[config.mk]
export PLATFORM = asap7
export DESIGN_NAME = register_bank
export DESIGN_NICKNAME = d
export VERILOG_FILES = /design/src/rtl/register_bank.sv
export SDC_FILE = /design/constraint.sdc
export NUM_CORES = 1
export LEC_CHECK = 0
export ABC_AREA = 1
export BUFFER_PORTS_ARGS = -buffer_cell BUFx2_ASAP7_75t_R
export CAP_MARGIN = 10
export CORE_AREA = 1 1 32.5 32.7
export CORNER = TC
export DETAILED_ROUTE_END_ITERATION = 8
export DIE_AREA = 0 0 33.5 33.7
export SYNTH_ARGS = -nofsm -noshare
export SYNTH_HDL_FRONTEND = slang
export SYNTH_SLANG_ARGS = --single-unit
[constraint.sdc]
# times in ps, capacitances in fF
create_clock -name clk -period 240 [get_ports clk]
set_input_delay 24 -clock clk [delete_from_list [all_inputs] [get_ports clk]]
set_output_delay 24 -clock clk [all_outputs]
set_load 2 [all_outputs]
[src/rtl/register_bank.sv]
// register_bank: 16 x 32-bit register file. Decode reads it through a
// two-phase (toggle) request / ready port, and writeback writes it through
// a second toggle port that acknowledges by toggling ackOutWB.
module register_bank #(
  parameter int          READ_LATENCY = 1,
  parameter logic [31:0] RESET_PC     = 32'h0000_0000
) (
  input  logic        clk,
  input  logic        reset,
  input  logic        triggerInRB,
  input  logic [3:0]  addrInRB,
  output logic [31:0] dataOutRB,
  output logic        readyOutRB,
  input  logic        triggerInWB,
  input  logic [3:0]  addrInWB,
  input  logic [31:0] dataInWB,
  output logic        ackOutWB
);

  typedef enum logic [1:0] {S_IDLE, S_WAIT, S_DONE} state_t;

  logic [31:0] r_regs [16];
  logic        r_trig_rd_seen;
  logic        r_trig_wb_seen;
  logic        r_ready;
  logic        r_ack;
  logic [3:0]  r_addr;
  logic [1:0]  r_cnt;
  logic [31:0] r_data;
  state_t      r_state;

  logic        w_req_rd;
  logic        w_req_wb;
  logic [31:0] w_rd_data;

  // A request is any level difference between a trigger and its last
  // accepted level; the seen-level only moves on acceptance, so a toggle
  // that arrives while busy stays pending until the FSM is back in IDLE.
  assign w_req_rd = triggerInRB != r_trig_rd_seen;
  assign w_req_wb = triggerInWB != r_trig_wb_seen;

  // Write-first bypass: a write accepted in the DONE cycle to the same
  // index wins over the stored value.
  assign w_rd_data = (w_req_wb && (addrInWB == r_addr)) ? dataInWB : r_regs[r_addr];

  // Ready drops combinationally with the trigger so a requester that waits
  // for ready right after toggling never sees the stale idle level.
  assign readyOutRB = r_ready & ~w_req_rd;
  assign dataOutRB  = r_data;
  assign ackOutWB   = r_ack;

  // Writeback port: one write per cycle, always accepted, ack toggles next edge.
  always_ff @(posedge clk) begin
    if (reset) begin
      for (int i = 0; i < 16; i++)
        r_regs[i] <= (i == 15) ? RESET_PC : 32'h0;
      r_trig_wb_seen <= triggerInWB;
      r_ack          <= 1'b0;
    end else if (w_req_wb) begin
      r_regs[addrInWB] <= dataInWB;
      r_trig_wb_seen   <= triggerInWB;
      r_ack            <= ~r_ack;
    end
  end

  // Read FSM: accept in IDLE, count out the latency in WAIT, deliver in DONE.
  always_ff @(posedge clk) begin
    if (reset) begin
      r_state        <= S_IDLE;
      r_trig_rd_seen <= triggerInRB;
      r_ready        <= 1'b1;
      r_data         <= 32'h0;
      r_addr         <= 4'h0;
      r_cnt          <= 2'h0;
    end else begin
      case (r_state)
        S_IDLE: begin
          if (w_req_rd) begin
            r_addr         <= addrInRB;
            r_trig_rd_seen <= triggerInRB;
            r_ready        <= 1'b0;
            r_cnt          <= 2'(READ_LATENCY - 1);
            r_state        <= (READ_LATENCY == 1) ? S_DONE : S_WAIT;
          end
        end
        S_WAIT: begin
          r_cnt <= r_cnt - 2'd1;
          if (r_cnt == 2'd1) r_state <= S_DONE;
        end
        S_DONE: begin
          r_data  <= w_rd_data;
          r_ready <= 1'b1;
          r_state <= S_IDLE;
        end
        default: r_state <= S_IDLE;
      endcase
    end
  end

endmodule

==> results of run 1 <==
## worst min-delay path, cell delays in order
cell	delay (ps)
BUFx2	15
BUFx2	17
BUFx2	17
BUFx2	17
AO32x1	21
BUFx2	18
## repair_timing
item,4_1_cts,5_1_grt
cloned,27,7
setup buffers,28,11
endpoints found under the hold margin,380,0
hold buffers,93,0
gates resized for setup,169,68
setup endpoints to repair,547,551
pin swaps,103,71
## how the worst max path moves through the flow
stage / start / endpoint / slack (ps) / depth (start not counted)
finish: r_trig_wb_seen$_DFFE_PP_ / r_regs[8][27]$_SDFFCE_PN0P_ / -63 / 9
global route: r_trig_wb_seen$_DFFE_PP_ / r_regs[8][27]$_SDFFCE_PN0P_ / -67 / 9
CTS: r_trig_wb_seen$_DFFE_PP_ / r_regs[10][7]$_SDFFCE_PN0P_ / -55 / 9
detailed placement: r_trig_wb_seen$_DFFE_PP_ / r_regs[12][29]$_SDFFCE_PN0P_ / -49 / 8
global placement: r_trig_wb_seen$_DFFE_PP_ / r_regs[12][29]$_SDFFCE_PN0P_ / -44 / 8
floorplan: r_trig_wb_seen$_DFFE_PP_ / r_regs[3][10]$_SDFFCE_PN0P_ / -13 / 8
## power by group
group	internal (W)	switching, W	total (W)
Combinational	0.000785	0.00106	0.00185
Clock	0.00113	0.00101	0.00214
Sequential	0.00283	0.0000438	0.00288
Total	0.00475	0.00211	0.00686
## cell type report
cell class	instances	area share, %
multi-input combinational	1604	42.4
sequential	553	36.0
timing repair buffer	520	14.4
clock buffer	46	2.82
inverter	211	2.15
tap	293	1.91
clock inverter	10	0.254
timing repair inverter	1	0.0228
## flip-flops by register name, summed over array words and instances (netlist names)
name / flops
r_trig_wb_seen: 1
dataOutRB: 32
ackOutWB: 1
r_state: 1
r_addr: 4
r_trig_rd_seen: 1
r_regs: 512
r_ready: 1
## Yosys cell counts, types with 4 or more instances
cell type / instances / area, um^2
AND2x2: 256 / 22.4
OAI21x1: 337 / 39.3
AOI211x1: 64 / 11.2
BUFx2: 129 / 9.40
AND3x1: 4 / 0.350
INVx1: 206 / 9.01
AO21x1: 95 / 8.31
OR3x1: 5 / 0.437
XNOR2x2: 5 / 0.802
NOR2x1: 197 / 17.2
INVx2: 4 / 0.233
AO32x1: 4 / 0.467
OAI22x1: 512 / 74.6
NAND2x1: 4 / 0.350
DFFHQNx1: 553 / 161
BUFx6f: 53 / 7.73
BUFx12f: 48 / 12.6
BUFx3: 23 / 2.01
OA21x2: 64 / 6.53
NAND2x2: 17 / 2.48
AOI21x1: 35 / 4.08
## stage by stage
stage                     instances  worst slack [ps]  total power (W)  hold slack [ps]
after detailed placement       3024             -48.9          0.00469             34.0
after global placement         3024             -44.1          0.00468             33.2
after CTS                      3227             -54.5          0.00685           0.0182
after floorplan                2624             -12.9          0.00434             29.5
final                          3238             -63.4          0.00686             4.90
after global routing           3238             -66.9          0.00701             1.31
## logic make-up (layout without fill, tap and decap cells)
kind of cell	after synthesis	in the layout	share of synthesized area, %
AO/OA/AOI/OAI	1111	1111	36.9
flip-flops	553	553	41.1
AND/OR/NAND/NOR	487	487	11.2
buffers and inverters	467	788	10.6
XOR/XNOR	6	6	0.249
## metal layers
layer / part of all wire [%] / GRT usage, %
M2: 40 / 28.9
M3: 49 / 23.4
M4: 9.2 / 1.90
M5: 1.5 / 1.20
M6: 0 / 0
M7: 0 / 0
==> metrics.txt, run 1 <==
Avg WL per Cell 3.44 um; syn_nets 2668; DR vias/cell 8.53; kind of critical path flop to flop; Register-to-Register Setup Slack -63 ps; row count 117; Die H 33.7 um; GRT Total Usage 11.4%; final setup margin -63.4 ps; synthesized area 392 um^2; critical path endpoint category flop; CP dominant cell by count BUFx6f; fin crit share 126%; Detail Route Antenna Nets 0; Filler cells 4541; first-pass GRT wire length 15700 um; Multi-input gate area 190 um^2; Hold Crit Class primary input to flop; pwr dens 15300 nW/um^2; Clock Tree Buf Depth 3; later-pin clock latency in the skew report 107 ps; leak pwr 457 nW; Final Hold Vio Count 0; crit path max fanout 7; Syn Area/Cell 0.149 um^2; Critical Path RT 328 ps; Crit path buffers/inverters 4; Final Setup Violations 545; CTS tree built; M4 routed WL 1020 um; Crit path max-delay family buffers and inverters; Area Growth Syn to Fin 14.2%; critical path arrival 391 ps; width of the die 33.5 um; Setup TNS Final -27567 ps; DP Area 409 um^2; YS warnings 1; H-tree Lvls 1; final instance area 448 um^2; Cell variety after synth 27; async set-or-reset flop fraction in the synthesized netlist 0%; PortBufs 77; register bit count reported by yosys 553; # nets final 2965; share of layout cells above drive strength 1 32.1%; die area 1130 um^2; number of global-route vias before repair 23887; clk root buf BUFx8; CTS sink count 553; drt pass-1 iters 5; Detailed Route WL 11100 um; max_slew headroom 57.7%; Reg area 161 um^2; Top Ports 78; RSZ-0062 raised after global routing true; DR DRC count 0; Reg clk slew, reported paths 24 ps; Worst setup SP type flop; Worst Hold Path Cells 6; Initial Util 39.5%; Core Box Area 993 um^2; worst-margin pin slew 135 ps; routed length on M2 4480 um; slowest CP cell DFFHQNx1; outcome finished with violations; vias post-DR 27624; final-report max-slew violation count 0; Hold EP r_addr[2]$_SDFFE_PP0P_; min-delay src addrInRB[2]; Iter 0 DRT Violations 466; Peak VDD IR 6.90 mV; total CTS buffers 30; M3 WL 5470 um; GP Congestion 0.582; clk_skew 13.1 ps; R2R Path Start r_trig_wb_seen$_DFFE_PP_; Syn Inst Count 2624; largest net degree at the start of global routing 34; total congestion overflow 0; sequential share of the synthesized area 41.1%; Final min period 303 ps; worst r2r path cells 9; reg2reg end r_regs[8][27]$_SDFFCE_PN0P_; maximum clock frequency 3.30 GHz; # diodes 0; most common cell after layout, fill and taps aside DFFHQNx1; critical path, cell by cell XNOR2x1 -> NAND2x2 -> INVx4 -> AND3x1 -> BUFx6f -> NAND2x2 -> BUFx6f -> BUFx6f -> OAI22x1; maxcap violations 0; highest-count cells in the layout ignoring fill and taps 549 x DFFHQNx1, 512 x OAI22x1, 337 x OAI21x1; ys flop type DFFHQNx1; Post-DP HPWL 7320 um; worst stage delay on the critical path 57 ps; final core occ 45.1%; violated checks setup timing
Note: power is estimated with default switching activity, not from simulation.
==> run 2: changes to the inputs <==
Settings changed: RECOVER_POWER set to 100.
==> metrics.txt, run 2 (synthesized netlist as in run 1, its figures left out) <==
Detailed Route WL 11100 um; total congestion overflow 0; CTS sink count 553; final instance area 448 um^2; Avg WL per Cell 3.44 um; M4 routed WL 1020 um; Clock Tree Buf Depth 3; Critical Path RT 328 ps; # diodes 0; pwr dens 15300 nW/um^2; Iter 0 DRT Violations 460; slowest CP cell DFFHQNx1; die area 1130 um^2; routed length on M2 4470 um; number of global-route vias before repair 23887; max_slew headroom 53.4%; Core Box Area 993 um^2; Die H 33.7 um; # nets final 2965; Top Ports 78; drt pass-1 iters 5; maximum clock frequency 3.30 GHz; M3 WL 5470 um; Hold EP r_addr[2]$_SDFFE_PP0P_; Area Growth Syn to Fin 14.1%; vias post-DR 27599; outcome finished with violations; Final min period 303 ps; Worst Hold Path Cells 6; Reg clk slew, reported paths 24 ps; critical path endpoint category flop; GP Congestion 0.582; later-pin clock latency in the skew report 108 ps; CP dominant cell by count BUFx6f; DP Area 409 um^2; highest-count cells in the layout ignoring fill and taps 549 x DFFHQNx1, 512 x OAI22x1, 337 x OAI21x1; share of layout cells above drive strength 1 32.1%; critical path arrival 391 ps; Initial Util 39.5%; worst stage delay on the critical path 57 ps; width of the die 33.5 um; clk root buf BUFx8; Detail Route Antenna Nets 0; total CTS buffers 30; min-delay src addrInRB[2]; violated checks setup timing; critical path, cell by cell XNOR2x1 -> NAND2x2 -> INVx4 -> AND3x1 -> BUFx6f -> NAND2x2 -> BUFx6f -> BUFx6f -> OAI22x1; kind of critical path flop to flop; PortBufs 77; Final Hold Vio Count 0; Final Setup Violations 550; final-report max-slew violation count 0; top layer in use M5; Post-DP HPWL 7320 um; fin crit share 126%; Hold Crit Class primary input to flop; most common cell after layout, fill and taps aside DFFHQNx1; reg2reg end r_regs[8][27]$_SDFFCE_PN0P_; crit path max fanout 7; Worst setup SP type flop; Most flops, register r_regs; R2R Path Start r_trig_wb_seen$_DFFE_PP_; worst-margin pin slew 149 ps; maxcap violations 0; first-pass GRT wire length 15700 um; worst r2r path cells 9; leak pwr 457 nW; pre-CTS WS -48.9 ps; Setup TNS Final -27673 ps; Register-to-Register Setup Slack -63 ps; row count 117; Peak VDD IR 6.90 mV; GRT Total Usage 11.4%; clk_skew 13.2 ps; Largest register FFs 512; RSZ-0062 raised after global routing true; DR vias/cell 8.52; DR DRC count 0; final setup margin -63.4 ps; CTS tree built; H-tree Lvls 1; largest net degree at the start of global routing 34
-- run 2: cell types whose count changed in the layout (fill, tap and decap cells not counted) --
cell | before | now
BUFx2 | 173 | 174
BUFx6f | 174 | 173
-- run 2: cell type report --
| type | count | area [um^2] |
|---|---|---|
| fill | 4542 | 545 |
| clock inverter | 10 | 1.14 |
| clock buffer | 46 | 12.6 |
| timing repair inverter | 1 | 0.102 |
| tap | 293 | 8.54 |
| inverter | 211 | 9.62 |
| multi-input combinational | 1604 | 190 |
| timing repair buffer | 520 | 64.6 |
| sequential | 553 | 161 |
-- run 2: metal layers --
layer | GRT usage, % | up-vias
M1 | - | 9724
M2 | 28.9 | 16100
M3 | 23.4 | 1637
M4 | 1.90 | 138
M5 | 1.20 | 0
M6 | 0 | 0
M7 | 0 | -
-- run 2: stage by stage --
stage                     power [W]  hold WS, ps  instances  util (%)
after detailed placement    0.00469         34.0       3024      41.2
after global routing        0.00701         1.31       3238      45.1
after CTS                   0.00685       0.0182       3227      44.7
final                       0.00686         4.61       3238      45.1
after global placement      0.00468         33.2       3024      41.2
after floorplan             0.00434         29.5       2624         -
-- run 2: worst max-delay path: cells and delay by family (launching register included) --
| family | cells | cell delay, ps |
|---|---|---|
| compound gates | 1 | 19 |
| simple gates | 3 | 70 |
| buf+inv | 4 | 88 |
| xor+xnor | 1 | 39 |
| flops | 1 | 57 |
-- run 2: how the worst max path moves through the flow --
stage,slack [ps],endpoint,from
2_1_floorplan,-13,r_regs[3][10]$_SDFFCE_PN0P_,r_trig_wb_seen$_DFFE_PP_
3_3_place_gp,-44,r_regs[12][29]$_SDFFCE_PN0P_,r_trig_wb_seen$_DFFE_PP_
3_5_place_dp,-49,r_regs[12][29]$_SDFFCE_PN0P_,r_trig_wb_seen$_DFFE_PP_
4_1_cts,-55,r_regs[10][7]$_SDFFCE_PN0P_,r_trig_wb_seen$_DFFE_PP_
5_1_grt,-67,r_regs[8][27]$_SDFFCE_PN0P_,r_trig_wb_seen$_DFFE_PP_
6_report,-63,r_regs[8][27]$_SDFFCE_PN0P_,r_trig_wb_seen$_DFFE_PP_
-- run 2: repair_timing --
action / in CTS / in global routing
endpoints found under the hold margin: 380 / 0
setup endpoints to repair: 547 / 551
resized for setup: 169 / 68
setup buffers: 28 / 11
hold buffers: 93 / 0
gates cloned: 27 / 7
pin swaps: 103 / 71
-- run 2: report_power, final --
group | switching (W) | internal (W)
Sequential | 0.0000438 | 0.00283
Clock | 0.00101 | 0.00113
Combinational | 0.00106 | 0.000784
==> run 3: changes to the inputs <==
Settings changed: CAP_MARGIN 10 to 25, CORE_AREA 1 1 32.5 32.7 to 1 1 34.6 34.8, DIE_AREA 0 0 33.5 33.7 to 0 0 35.6 35.8.
==> metrics.txt, run 3 (synthesized netlist as in run 1, its figures left out) <==
critical path endpoint category flop; Top Ports 78; final-report max-slew violation count 0; Filler cells 4950; Final min period 300 ps; Critical Path RT 329 ps; Detailed Route WL 11200 um; fin crit share 125%; Core Box Area 1120 um^2; leak pwr 451 nW; top layer in use M5; PortBufs 77; H-tree Lvls 1; Post-DP HPWL 7190 um; # nets final 2980; max_slew headroom 54.6%; first-pass GRT wire length 15700 um; reg2reg end dataOutRB[26]$_SDFFE_PP0P_; routed length on M2 4500 um; maximum clock frequency 3.34 GHz; share of layout cells above drive strength 1 32.2%; slowest CP cell DFFHQNx3; Largest register FFs 512; Avg WL per Cell 3.42 um; kind of critical path flop to flop; DR DRC count 0; CP Capture Point dataOutRB[26]$_SDFFE_PP0P_; critical path, cell by cell BUFx3 -> XNOR2x2 -> NOR2x2 -> NAND3x2 -> BUFx6f -> BUFx12f -> OA21x2 -> AOI21x1; worst-margin pin slew 145 ps; vias post-DR 27786; # diodes 0; pwr dens 15200 nW/um^2; final core occ 39.9%; row count 124; Final Setup Violations 549; Detail Route Antenna Nets 0; Total Power 0.00682 W; later-pin clock latency in the skew report 109 ps; CTS tree built; pre-CTS WS -46.9 ps; CTS sink count 553; CP startpoint r_addr[0]$_SDFFE_PP0P_; Most flops, register r_regs; highest-count cells in the layout ignoring fill and taps 549 x DFFHQNx1, 512 x OAI22x1, 337 x OAI21x1; most common cell after layout, fill and taps aside DFFHQNx1; Peak VDD IR 7.66 mV; DR vias/cell 8.50; final setup margin -59.7 ps; crit path max fanout 13; Reg area 161 um^2; worst stage delay on the critical path 86 ps; Final Hold Vio Count 0; Iter 0 DRT Violations 465; Reg clk slew, reported paths 19 ps; M3 WL 5360 um; R2R Path Start r_addr[0]$_SDFFE_PP0P_; violated checks setup timing; total congestion overflow 0; Area Growth Syn to Fin 14.3%; M4 routed WL 1160 um; GRT Total Usage 10.1%; worst r2r path cells 8; Crit path max-delay family flip-flops; Crit path buffers/inverters 3; critical path arrival 388 ps; CP Depth 8; Clock Tree Buf Depth 3; Worst setup SP type flop; die area 1270 um^2; maxcap violations 0; Hold Crit Class primary input to flop; Register-to-Register Setup Slack -60 ps; number of global-route vias before repair 24089; clk_skew 11.4 ps; total CTS buffers 30; GP Congestion 0.577; drt pass-1 iters 4; largest net degree at the start of global routing 39; clk root buf BUFx8; outcome finished with violations; Multi-input gate area 191 um^2; width of the die 35.6 um; RSZ-0062 raised after global routing true; Die H 35.8 um; Initial Util 34.9%
-- run 3: changes by cell type in the layout (fill, tap and decap cells not counted), sizes merged --
cell / previous run / this run
CKINVDC: 1 / 2
INV: 221 / 225
BUF: 566 / 575
-- run 3: per-stage QoR --
step | cell area [um^2] | TNS [ps] | instances | hold slack (ps)
3_3_place_gp | 409 | -13746 | 3037 | 33.5
3_5_place_dp | 409 | -14346 | 3037 | 33.8
5_1_grt | 448 | -22970 | 3270 | 4.66
6_report | 448 | -21156 | 3270 | 8.77
2_1_floorplan | 393 | -5955 | 2624 | 29.5
4_1_cts | 442 | -18350 | 3244 | 0.413
-- run 3: where the power goes --
| part | internal, W | switching, W | total, W |
|---|---|---|---|
| registers | 0.00284 | 0.0000437 | 0.00288 |
| clock network | 0.00103 | 0.00101 | 0.00204 |
| logic | 0.000824 | 0.00108 | 0.00190 |
| total | 0.00469 | 0.00213 | 0.00682 |
-- run 3: timing repair --
action                     4_1_cts  5_1_grt
hold buffers                   108        0
pin swaps                      115      131
gates resized for setup        149       93
setup buffers                   15       18
hold endpoints to repair       456        0
setup endpoints to repair      549      552
gates cloned                    32       11
-- run 3: metal layers --
metal  GRT usage [%]  vias up
M7                 0        -
M6                 0        0
M5              1.04        0
M4              2.17      143
M3              20.3     1793
M2              25.6    16097
M1                 -     9753
-- run 3: how the worst min path moves through the flow --
| stage | start | end | cells after the start |
|---|---|---|---|
| 2_1_floorplan | triggerInWB | r_trig_wb_seen$_DFFE_PP_ | 1 |
| 3_5_place_dp | triggerInWB | r_trig_wb_seen$_DFFE_PP_ | 1 |
| 4_1_cts | triggerInRB | r_trig_rd_seen$_DFFE_PP_ | 6 |
| 6_report | triggerInRB | r_trig_rd_seen$_DFFE_PP_ | 6 |
| 3_3_place_gp | triggerInWB | r_trig_wb_seen$_DFFE_PP_ | 1 |
| 5_1_grt | triggerInRB | r_trig_rd_seen$_DFFE_PP_ | 6 |
-- run 3: worst register-to-register path: cells and delay by family, from the launching register on --
family                    cells  stage delay (ps)
and+or+nand+nor               2               28
buffers and inverters         3               83
xor gates and xnor gates      1               30
AOI/OAI and AO/OA             2               56
DFF                           1               86
-- run 3: area by class of cell --
| cell class | instances | share of cell area (%) |
|---|---|---|
| tap | 311 | 2.02 |
| inverter | 211 | 2.14 |
| clock inverter | 11 | 0.319 |
| timing repair inverter | 5 | 0.163 |
| multi-input combinational | 1604 | 42.6 |
| timing repair buffer | 531 | 14.2 |
| clock buffer | 44 | 2.58 |
| sequential | 553 | 36.0 |
